### config.mk
export PLATFORM = ihp-sg13g2
export DESIGN_NAME = regfile_write_arbiter
export DESIGN_NICKNAME = d
export VERILOG_FILES = /design/src/rtl/rv_pkg.sv /design/src/rtl/regfile_write_arbiter_sync_fifo.sv /design/src/rtl/regfile_write_arbiter.sv
export SDC_FILE = /design/constraint.sdc
export NUM_CORES = 1
export LEC_CHECK = 0
export BUFFER_PORTS_ARGS = -buffer_cell sg13g2_buf_2
export CORE_ASPECT_RATIO = 0.9
export CORE_MARGIN = 20
export CORE_UTILIZATION = 57
export DETAILED_ROUTE_END_ITERATION = 8
export PLACE_DENSITY = 0.81
export SETUP_SLACK_MARGIN = 0.3
export SYNTH_ARGS = -nofsm -noshare
export SYNTH_HDL_FRONTEND = slang
export SYNTH_HIERARCHICAL = 1
export SYNTH_SLANG_ARGS = --single-unit
### constraint.sdc
create_clock -name i_Clk -period 1.89 [get_ports i_Clk]
set_clock_uncertainty 0.2 [all_clocks]
set_input_delay 0.2835 -clock i_Clk [delete_from_list [all_inputs] [get_ports i_Clk]]
set_output_delay 0.2835 -clock i_Clk [all_outputs]
set_load 0.02 [all_outputs]
### src/rtl/rv_pkg.sv
// Shared core types: register address and register-file write request payload.
package rv_pkg;

    localparam int unsigned RV_XLEN = 32;
    localparam int unsigned REG_AW  = 5;

    typedef logic [REG_AW-1:0] reg_addr_t;

    typedef struct packed {
        reg_addr_t            addr;
        logic [RV_XLEN-1:0]   data;
    } wb_req_t;

endpackage

### src/rtl/regfile_write_arbiter_sync_fifo.sv
// Side-result FIFO; also exposes per-entry valid/addr for hazard lookup.
module sync_fifo
    import rv_pkg::*;
#(
    parameter  int unsigned DEPTH = 4,
    localparam int unsigned PTR_W = $clog2(DEPTH),
    localparam int unsigned CNT_W = $clog2(DEPTH + 1)
) (
    input  logic                          i_Clk,
    input  logic                          i_Reset,
    input  logic                          i_Push,
    input  wb_req_t                       i_Push_Data,
    input  logic                          i_Pop,
    output wb_req_t                       o_Head,
    output logic [PTR_W-1:0]              o_Head_Idx,
    output logic                          o_Full,
    output logic                          o_Empty,
    output logic [CNT_W-1:0]              o_Count,
    output logic [DEPTH-1:0]              o_Entry_Valid,
    output logic [DEPTH-1:0][REG_AW-1:0]  o_Entry_Addr
);

    wb_req_t            mem [DEPTH];
    logic [PTR_W-1:0]   wr_ptr;
    logic [PTR_W-1:0]   rd_ptr;
    logic [CNT_W-1:0]   count;
    logic [DEPTH-1:0]   entry_valid;

    // Payload storage; contents are qualified by entry_valid, so no reset.
    always_ff @(posedge i_Clk) begin
        if (i_Push) begin
            mem[wr_ptr] <= i_Push_Data;
        end
    end

    // Pointers, occupancy and per-entry valid bits.
    always_ff @(posedge i_Clk or posedge i_Reset) begin
        if (i_Reset) begin
            wr_ptr      <= '0;
            rd_ptr      <= '0;
            count       <= '0;
            entry_valid <= '0;
        end else begin
            if (i_Push) begin
                wr_ptr              <= wr_ptr + PTR_W'(1);
                entry_valid[wr_ptr] <= 1'b1;
            end
            if (i_Pop) begin
                rd_ptr              <= rd_ptr + PTR_W'(1);
                entry_valid[rd_ptr] <= 1'b0;
            end
            case ({i_Push, i_Pop})
                2'b10:   count <= count + CNT_W'(1);
                2'b01:   count <= count - CNT_W'(1);
                default: count <= count;
            endcase
        end
    end

    // Address view of every slot for the pending comparators.
    always_comb begin
        for (int i = 0; i < int'(DEPTH); i++) begin
            o_Entry_Addr[i] = mem[i].addr;
        end
    end

    assign o_Head        = mem[rd_ptr];
    assign o_Head_Idx    = rd_ptr;
    assign o_Count       = count;
    assign o_Full        = (count == CNT_W'(DEPTH));
    assign o_Empty       = (count == '0);
    assign o_Entry_Valid = entry_valid;

endmodule

### src/rtl/regfile_write_arbiter.sv
// Register-file write port arbiter: WB has priority, side results queue until the port is free.
module regfile_write_arbiter
    import rv_pkg::*;
#(
    parameter  int unsigned DEPTH = 4,
    parameter  int unsigned XLEN  = 32,
    localparam int unsigned PTR_W = $clog2(DEPTH),
    localparam int unsigned CNT_W = $clog2(DEPTH + 1)
) (
    input  logic              i_Clk,
    input  logic              i_Reset,
    input  logic              i_WB_Valid,
    input  logic [4:0]        i_WB_Addr,
    input  logic [XLEN-1:0]   i_WB_Data,
    input  logic              i_Side_Valid,
    input  logic [4:0]        i_Side_Addr,
    input  logic [XLEN-1:0]   i_Side_Data,
    output logic              o_Side_Ready,
    input  logic [4:0]        i_rAddr_1,
    input  logic [4:0]        i_rAddr_2,
    output logic              o_Pending_1,
    output logic              o_Pending_2,
    output logic              o_wEnable,
    output logic [4:0]        o_wAddr,
    output logic [XLEN-1:0]   o_wData,
    output logic [CNT_W-1:0]  o_Count
);

    logic                          side_fire;
    logic                          push;
    logic                          pop;
    logic                          wb_drive;
    logic                          full;
    logic                          empty;
    wb_req_t                       side_req;
    wb_req_t                       head;
    logic [PTR_W-1:0]              head_idx;
    logic [DEPTH-1:0]              entry_valid;
    logic [DEPTH-1:0][REG_AW-1:0]  entry_addr;

    // Handshake; x0 results complete the handshake but are dropped.
    assign o_Side_Ready  = ~full & ~i_Reset;
    assign side_fire     = i_Side_Valid & o_Side_Ready;
    assign push          = side_fire & (i_Side_Addr != '0);
    assign side_req.addr = i_Side_Addr;
    assign side_req.data = RV_XLEN'(i_Side_Data);

    // WB owns the port unless it targets x0; otherwise the FIFO head drains.
    assign wb_drive = i_WB_Valid & (i_WB_Addr != '0) & ~i_Reset;
    assign pop      = ~wb_drive & ~empty & ~i_Reset;

    sync_fifo #(
        .DEPTH(DEPTH)
    ) u_fifo (
        .i_Clk        (i_Clk),
        .i_Reset      (i_Reset),
        .i_Push       (push),
        .i_Push_Data  (side_req),
        .i_Pop        (pop),
        .o_Head       (head),
        .o_Head_Idx   (head_idx),
        .o_Full       (full),
        .o_Empty      (empty),
        .o_Count      (o_Count),
        .o_Entry_Valid(entry_valid),
        .o_Entry_Addr (entry_addr)
    );

    // Write port priority mux.
    always_comb begin
        o_wEnable = 1'b0;
        o_wAddr   = '0;
        o_wData   = '0;
        if (wb_drive) begin
            o_wEnable = 1'b1;
            o_wAddr   = i_WB_Addr;
            o_wData   = i_WB_Data;
        end else if (pop) begin
            o_wEnable = 1'b1;
            o_wAddr   = head.addr;
            o_wData   = XLEN'(head.data);
        end
    end

    // Pending flags: queued-and-not-leaving entries plus the result entering this cycle.
    always_comb begin
        o_Pending_1 = push & (i_Side_Addr == i_rAddr_1);
        o_Pending_2 = push & (i_Side_Addr == i_rAddr_2);
        for (int i = 0; i < int'(DEPTH); i++) begin
            if (entry_valid[i] && !(pop && (head_idx == PTR_W'(i)))) begin
                if (entry_addr[i] == i_rAddr_1) o_Pending_1 = 1'b1;
                if (entry_addr[i] == i_rAddr_2) o_Pending_2 = 1'b1;
            end
        end
        if (i_rAddr_1 == '0 || i_Reset) o_Pending_1 = 1'b0;
        if (i_rAddr_2 == '0 || i_Reset) o_Pending_2 = 1'b0;
    end

endmodule

==> results of run 1 <==
flip-flops by register name, summed over array words and instances, names as in the netlist:
name	cells
u_fifo/o_Count	3
u_fifo/o_Entry_Valid	4
u_fifo/wr_ptr	2
u_fifo/mem	148
u_fifo/o_Head_Idx	2
critical path, delay by kind of cell (launching register included):
kind	cells	cell delay, ps
and+or+nand+nor	4	490
buffers and inverters	3	380
AOI/OAI and AO/OA	3	360
DFF	1	190
metrics by stage:
step           worst slack (ps)  hold slack [ps]  util, %  TNS (ps)
2_1_floorplan               266             62.3        -         0
3_3_place_gp               7.25             87.9     67.9         0
4_1_cts                    -293             62.7     77.9     -5780
5_1_grt                    -498             67.9     80.4    -22540
6_report                   -383             93.4     80.4    -10980
3_5_place_dp              -40.7             92.1     67.9     -76.8
layout make-up:
type | instances | area, um^2 | share of cell area (%)
Tie cell | 148 | 1070 | 5.32
Timing Repair Buffer | 258 | 3410 | 16.9
Sequential cell | 159 | 7790 | 38.6
Clock inverter | 1 | 5.44 | 0.0269
Multi-Input combinational cell | 350 | 6130 | 30.4
Clock buffer | 51 | 1520 | 7.52
Inverter | 47 | 269 | 1.33
how the worst max path moves through the flow:
stage	from	endpoint	slack (ps)	depth (start not counted)
global placement	i_Reset	o_Pending_1	7	8
global route	u_fifo/o_Count[0]$_DFFE_PP0P_	o_Pending_1	-500	10
detailed placement	i_Reset	o_Pending_1	-40	8
finish	u_fifo/o_Count[0]$_DFFE_PP0P_	o_Pending_2	-380	10
floorplan	u_fifo/o_Count[1]$_DFFE_PP0P_	o_Pending_1	270	7
CTS	u_fifo/o_Count[0]$_DFFE_PP0P_	o_Pending_1	-290	9
power by group:
group	total, mW	switching (mW)	internal, mW
combinational	4.93	1.91	3.02
clock	3.66	1.14	2.52
sequential	7.64	0.781	6.86
synth_stat cells, types with 9 or more instances:
cell type	number	share of area [%]
sg13g2_mux4_1	37	9.4
sg13g2_buf_2	9	0.55
sg13g2_mux2_1	149	18
sg13g2_a22oi_1	42	3.1
sg13g2_xor2_1	25	2.4
sg13g2_xnor2_1	33	3.2
sg13g2_nor4_1	15	1.1
sg13g2_inv_1	47	1.7
sg13g2_nand3_1	11	0.67
sg13g2_dfrbpq_1	159	52
sg13g2_buf_1	41	2.0
per-layer routing:
metal	routed length (um)	track usage (%)	share of wire [%]	vias up
Metal5	0	0	0	-
Metal4	1070	0.200	3.3	0
Metal3	13000	14.9	40	154
Metal2	18500	27.8	57	2907
Metal1	-	-	-	3016
what timing repair did:
item / 4_1_cts / 5_1_grt
hold endpoints to repair: 128 / 0
pin swaps: 13 / 21
endpoints found under the setup margin: 166 / 197
hold buffers: 32 / 0
setup buffers: 22 / 8
gates resized for setup: 42 / 51
kinds of logic (layout without fill, tap and decap cells):
| logic type | after synthesis | in the layout | share of synthesized area (%) |
|---|---|---|---|
| AO/OA/AOI/OAI | 51 | 51 | 3.67 |
| XOR/XNOR | 58 | 58 | 5.64 |
| buffers and inverters | 113 | 357 | 7.41 |
| flip-flops | 159 | 159 | 52.2 |
| multiplexers | 186 | 186 | 27.5 |
| other | 1 | 148 | 0.0486 |
| AND/OR/NAND/NOR | 55 | 55 | 3.51 |
==> flow_summary.json, run 1 <==
{
  "numCtsBuffers": 49,
  "number_of_top_level_design_ports": 132,
  "pin_slew_with_the_least_headroom_to_its_limit_ps": 252,
  "grt_max_degree": 17,
  "destination_of_the_worst_hold_path": "u_fifo/mem[1][33]$_DFFE_PP_",
  "report.power.total_mw": 16.2,
  "antenna_found_initial": 0,
  "power_per_cell_area_nw_per_um2": 804,
  "post_dp_cell_area_um2": 17100,
  "final-setup-viol-count": 101,
  "hold_path_class": "primary input to register",
  "grt.overflow.total": 0,
  "predominant_post_synthesis_flop_cell": "sg13g2_dfrbpq_1",
  "fillCellCount": 819,
  "worst_path_max_delay_cell": "sg13g2_nor4_1",
  "final_critical_path_setup_slack_ps": -383,
  "firstDrtPassIters": 4,
  "commonest_cells_after_routing_fill_and_taps_aside": "sg13g2_dfrbpq_1, sg13g2_mux2_1, sg13g2_tiehi",
  "antenna_cells_inserted": 0,
  "outcome": "complete, but fails checks",
  "crit-reg2reg-capture": "u_fifo/mem[2][1]$_DFFE_PP_",
  "post_synth.cell_area_avg_um2": 24.0,
  "timing.critical_path.to_type": "primary output",
  "remaining_drc_errors": 0,
  "clock_tree.root_cell": "sg13g2_buf_8",
  "grt_first_pass_wirelength_mm": 47.5,
  "worst_setup_hold_path_clk_slew_ps": 30,
  "gp_routability_congestion": 0.552,
  "setup_repair_after_global_routing_missed_its_margin": "true",
  "core_um2": 25100,
  "worst_path_largest_cell_delay_ps": 230,
  "min_path_cells": 3,
  "clock_tree_from_tritoncts": "done",
  "postRouteWirelength_mm": 32.6,
  "maxSlewViolCount": 0,
  "cp.required_ps": 1410,
  "syn-instance-count": 623,
  "fanout_violations": 1,
  "design_area_um2": 20200,
  "die_area_um2": 40800,
  "htreeDepth": 5,
  "clock_latency_ps": 370,
  "regToRegSetupSlack_ps": -60,
  "die_width_um": 211,
  "worst_slew_margin_rel_pct": 90.0,
  "crit_path_max_fanout": 5,
  "fin_crit_ps": 2270,
  "num-nets-final": 1101,
  "path_class": "register to primary output",
  "grt_pass1_vias": 6400,
  "yosys_warnings": 4,
  "maxClockFrequency_mhz": 440,
  "min_from": "i_Side_Addr[1]",
  "fp.dieH_um": 194,
  "cts_buffer_depth": 3,
  "final_cells": 1014,
  "vias": 6077,
  "final-hold-violation-count": 0,
  "detail_route.iter0.violations": 347,
  "route.detailed.vias_per_inst": 5.99,
  "synth.cell_area_um2": 14900,
  "violations": "max-fanout violations, negative setup slack",
  "period_share_pct": 120,
  "synth_seq_cells": 159,
  "area_growth_syn_to_layout_pct": 35.3,
  "placedCellCount": 900,
  "floorplan.rows": 39,
  "routedWlPerCell_um": 32.1,
  "worst-r2r-cell-count": 14,
  "rr_startpoint": "u_fifo/o_Count[1]$_DFFE_PP0P_",
  "dp.final_hpwl_mm": 22.5,
  "max-vdd-ir-drop_mv": 5.85,
  "count_of_unique_library_cells_instantiated_by_yosys": 29,
  "final_layout_size_suffix_gt1_share_pct": 25.9,
  "maxCapViolCount": 0,
  "cp_cell_sequence": "nor3_2 -> buf_8 -> nor4_2 -> a22oi_1 -> buf_2 -> o21ai_1 -> nor4_1 -> nor4_2 -> a221oi_1 -> buf_2",
  "critical_path.startpoint_type": "register",
  "numClockSinks": 159,
  "floorplan.initialDensity_pct": 59.4,
  "numPortBuffers": 131,
  "tapcell.inserted": 0,
  "cp.arrival_ps": 1790,
  "final_antenna_net_count": 0,
  "p_leak_nw": 521,
  "grt.total_usage_pct": 10.3,
  "final_common_cell": "sg13g2_dfrbpq_1",
  "synth.yosys.seq_area_share_pct": 52.2
}
Power figures use the tool's default switching activity.
==> run 2: changes to the inputs <==
--- a/config.mk
+++ b/config.mk
@@ -8,9 +8,9 @@
 export BUFFER_PORTS_ARGS = -buffer_cell sg13g2_buf_2
 export CORE_ASPECT_RATIO = 0.9
 export CORE_MARGIN = 20
-export CORE_UTILIZATION = 57
+export CORE_UTILIZATION = 52
 export DETAILED_ROUTE_END_ITERATION = 8
-export PLACE_DENSITY = 0.81
+export PLACE_DENSITY = 0.77
 export SETUP_SLACK_MARGIN = 0.3
 export SYNTH_ARGS = -nofsm -noshare
 export SYNTH_HDL_FRONTEND = slang
==> constraint.sdc (replaced) <==
create_clock -name i_Clk -period 1.85 [get_ports i_Clk]
set_clock_uncertainty 0.2 [all_clocks]
set_input_delay 0.2775 -clock i_Clk [delete_from_list [all_inputs] [get_ports i_Clk]]
set_output_delay 0.2775 -clock i_Clk [all_outputs]
set_load 0.02 [all_outputs]
==> run 2 against run 1 <==
Effect of this change:
- the run still ends with max-fanout violations, negative setup slack unresolved
- count of clock-buffer cells in the layout fell by 1
- design area grew 1.8%
- core utilization shrank 5.9 points
- first-iteration DRC count is 28% lower
- critical path type unchanged
- sequential power increased by 2%
- clock power increased by 2%
- routed wire length down 4.3%
- critical path depth decreased by 1
- sequential share of layout area is 0.69 points lower
==> flow_summary.json, run 2 (synthesis results as in run 1) <==
{
  "floorplan.rows": 41,
  "pre_cts_slack_ps": -62.5,
  "combPwrFrac_pct": 29.7,
  "registers.top_by_ff_count": "u_fifo/mem",
  "grt_util_metal2_pct": 24.1,
  "tapcell.inserted": 0,
  "core_um2": 27600,
  "grt_max_degree": 17,
  "outcome": "complete, but fails checks",
  "grt.overflow.total": 0,
  "detail_route.iter0.violations": 251,
  "swShare_pct": 23.4,
  "commonest_cells_after_routing_fill_and_taps_aside": "sg13g2_dfrbpq_1, sg13g2_mux2_1, sg13g2_tiehi",
  "period_share_pct": 122,
  "path_class": "register to primary output",
  "area_growth_syn_to_layout_pct": 37.8,
  "num-nets-final": 1116,
  "number_of_top_level_design_ports": 132,
  "rr_startpoint": "u_fifo/o_Count[1]$_DFFE_PP0P_",
  "firstDrtPassIters": 4,
  "antenna_found_initial": 0,
  "switching_power_mw": 3.82,
  "pin_slew_with_the_least_headroom_to_its_limit_ps": 277,
  "top_usage_layer": "Metal2",
  "fin_crit_ps": 2260,
  "report.power.total_mw": 16.4,
  "worst_setup_hold_path_clk_slew_ps": 30,
  "route.detailed.vias_per_inst": 5.75,
  "sequential_power_share_pct": 47.5,
  "power.clock.fraction_pct": 22.8,
  "maxCapViolCount": 0,
  "violations": "max-fanout violations, negative setup slack",
  "dp.final_hpwl_mm": 22.9,
  "crit_path_max_fanout": 5,
  "final_common_cell": "sg13g2_dfrbpq_1",
  "htreeDepth": 5,
  "grt.total_usage_pct": 9.24,
  "cp_cell_sequence": "nor3_2 -> nor4_2 -> a22oi_1 -> buf_2 -> o21ai_1 -> nor4_1 -> nor4_2 -> a221oi_1 -> buf_2",
  "final.hold.worst_slack_ps": 89.7,
  "grt_pass1_vias": 6386,
  "routedWlPerCell_um": 30.3,
  "cts_buffer_depth": 3,
  "die_area_um2": 43900,
  "numPortBuffers": 131,
  "clock_tree_from_tritoncts": "done",
  "worst-r2r-cell-count": 13,
  "final_critical_path_setup_slack_ps": -406,
  "critical_path.startpoint_type": "register",
  "floorplan.initialDensity_pct": 54.1,
  "internal_power_mw": 12.6,
  "p_leak_nw": 649,
  "path_buf_inv": 2,
  "clock_tree.root_cell": "sg13g2_buf_8",
  "fp.dieH_um": 201,
  "numClockSinks": 159,
  "worst_slew_margin_rel_pct": 89.0,
  "crit_path_end": "o_Pending_2",
  "gp_routability_congestion": 0.525,
  "globalRoutemetal3Util_pct": 13.9,
  "die_width_um": 219,
  "grt.metal4_usage_pct": 0.236,
  "setup_repair_after_global_routing_missed_its_margin": "true",
  "max-vdd-ir-drop_mv": 13.5,
  "fanout_violations": 1,
  "final-setup-viol-count": 40,
  "maxClockFrequency_mhz": 443,
  "hold_path_class": "primary input to register",
  "final_antenna_net_count": 0,
  "final_util_pct": 74.5,
  "numCtsBuffers": 49,
  "min_from": "i_Side_Addr[0]",
  "grt_first_pass_wirelength_mm": 46.2,
  "remaining_drc_errors": 0,
  "final-hold-violation-count": 0,
  "final_layout_size_suffix_gt1_share_pct": 26.4,
  "maxSlewViolCount": 0,
  "crit-reg2reg-capture": "u_fifo/mem[0][16]$_DFFE_PP_",
  "crit_family": "simple AND/OR/NAND/NOR gates",
  "worst_path_largest_cell_delay_ps": 240,
  "vias": 5911,
  "regToRegSetupSlack_ps": 120,
  "largest_reg_flops": 148,
  "final_cells": 1028,
  "clock_latency_ps": 370,
  "antenna_cells_inserted": 0,
  "postRouteWirelength_mm": 31.2,
  "power_per_cell_area_nw_per_um2": 796,
  "placedCellCount": 913,
  "cp.required_ps": 1370,
  "cp-startpoint": "u_fifo/o_Count[2]$_DFFE_PP0P_",
  "cp.arrival_ps": 1780,
  "worst_path_max_delay_cell": "sg13g2_nor4_1",
  "timing.critical_path.to_type": "primary output",
  "cp_num_cells": 9
}
## run 2: cell count changes in the layout (fill, tap and decap cells not counted)
cell            change
sg13g2_inv_8        +1
sg13g2_nor4_2       +3
sg13g2_buf_8       -21
sg13g2_nor2b_2      -1
sg13g2_buf_16      +16
sg13g2_a21oi_1      -2
sg13g2_nor4_1       -3
sg13g2_inv_1        +2
sg13g2_nor2b_1      +1
sg13g2_buf_1        +8
sg13g2_buf_2       +23
sg13g2_a21oi_2      +2
sg13g2_buf_4       -12
sg13g2_inv_2        -3
## run 2: area by class of cell
class                           count  area [um^2]
Inverter                           47          276
Tie cell                          148         1070
Clock buffer                       50         1510
Fill cell                        1052         7030
Timing Repair Buffer              273         3740
Clock inverter                      1         5.44
Sequential cell                   159         7790
Multi-Input combinational cell    350         6170
## run 2: worst register-to-register path, stage delays in order, from the launching register on
cell             delay, ps
sg13g2_dfrbpq_2        200
sg13g2_buf_1            80
sg13g2_buf_2            80
sg13g2_nor2_2           30
sg13g2_and2_1           80
sg13g2_nor2_2           80
sg13g2_nand3_1          90
sg13g2_buf_4           110
sg13g2_inv_8            40
sg13g2_nor2b_2         120
sg13g2_and2_2          160
sg13g2_buf_8           110
sg13g2_buf_16           80
sg13g2_mux2_1          160
## run 2: what timing repair did
item / 4_1_cts / 5_1_grt
gates resized for setup: 19 / 58
hold buffers: 32 / 0
setup endpoints to repair: 196 / 195
endpoints found under the hold margin: 128 / 0
pin swaps: 6 / 20
setup buffers: 16 / 16
## run 2: worst min path at each step
| stage | to | slack, ps | depth (start not counted) |
|---|---|---|---|
| after floorplan | u_fifo/o_Entry_Valid[0]$_DFF_PP0_ | 60 | 2 |
| after global placement | u_fifo/o_Count[1]$_DFFE_PP0P_ | 90 | 1 |
| after detailed placement | u_fifo/o_Entry_Valid[2]$_DFF_PP0_ | 100 | 2 |
| after CTS | u_fifo/mem[2][33]$_DFFE_PP_ | 50 | 3 |
| after global routing | u_fifo/mem[2][33]$_DFFE_PP_ | 60 | 3 |
| final | u_fifo/mem[1][32]$_DFFE_PP_ | 90 | 3 |
## run 2: routing by layer
layer / wire (um) / up-vias
Metal2: 17700 / 2741
Metal4: 725 / 0
Metal1: - / 3047
Metal5: 0 / -
Metal3: 12800 / 123
## run 2: power groups by stage
stage	logic, mW	registers [mW]	clock network (mW)
3_3_place_gp	4.27	7.72	0
5_1_grt	5.18	7.91	3.90
4_1_cts	4.55	7.78	3.75
2_1_floorplan	3.46	7.46	0
3_5_place_dp	4.37	7.82	0
6_report	4.86	7.78	3.74
## run 2: metrics by stage
stage / setup TNS, ps / cell area, um^2
after floorplan: 0 / 16000
after global placement: -335 / 17500
after detailed placement: -2650 / 17500
after CTS: -7770 / 19700
after global routing: -13080 / 20600
final: -9620 / 20600
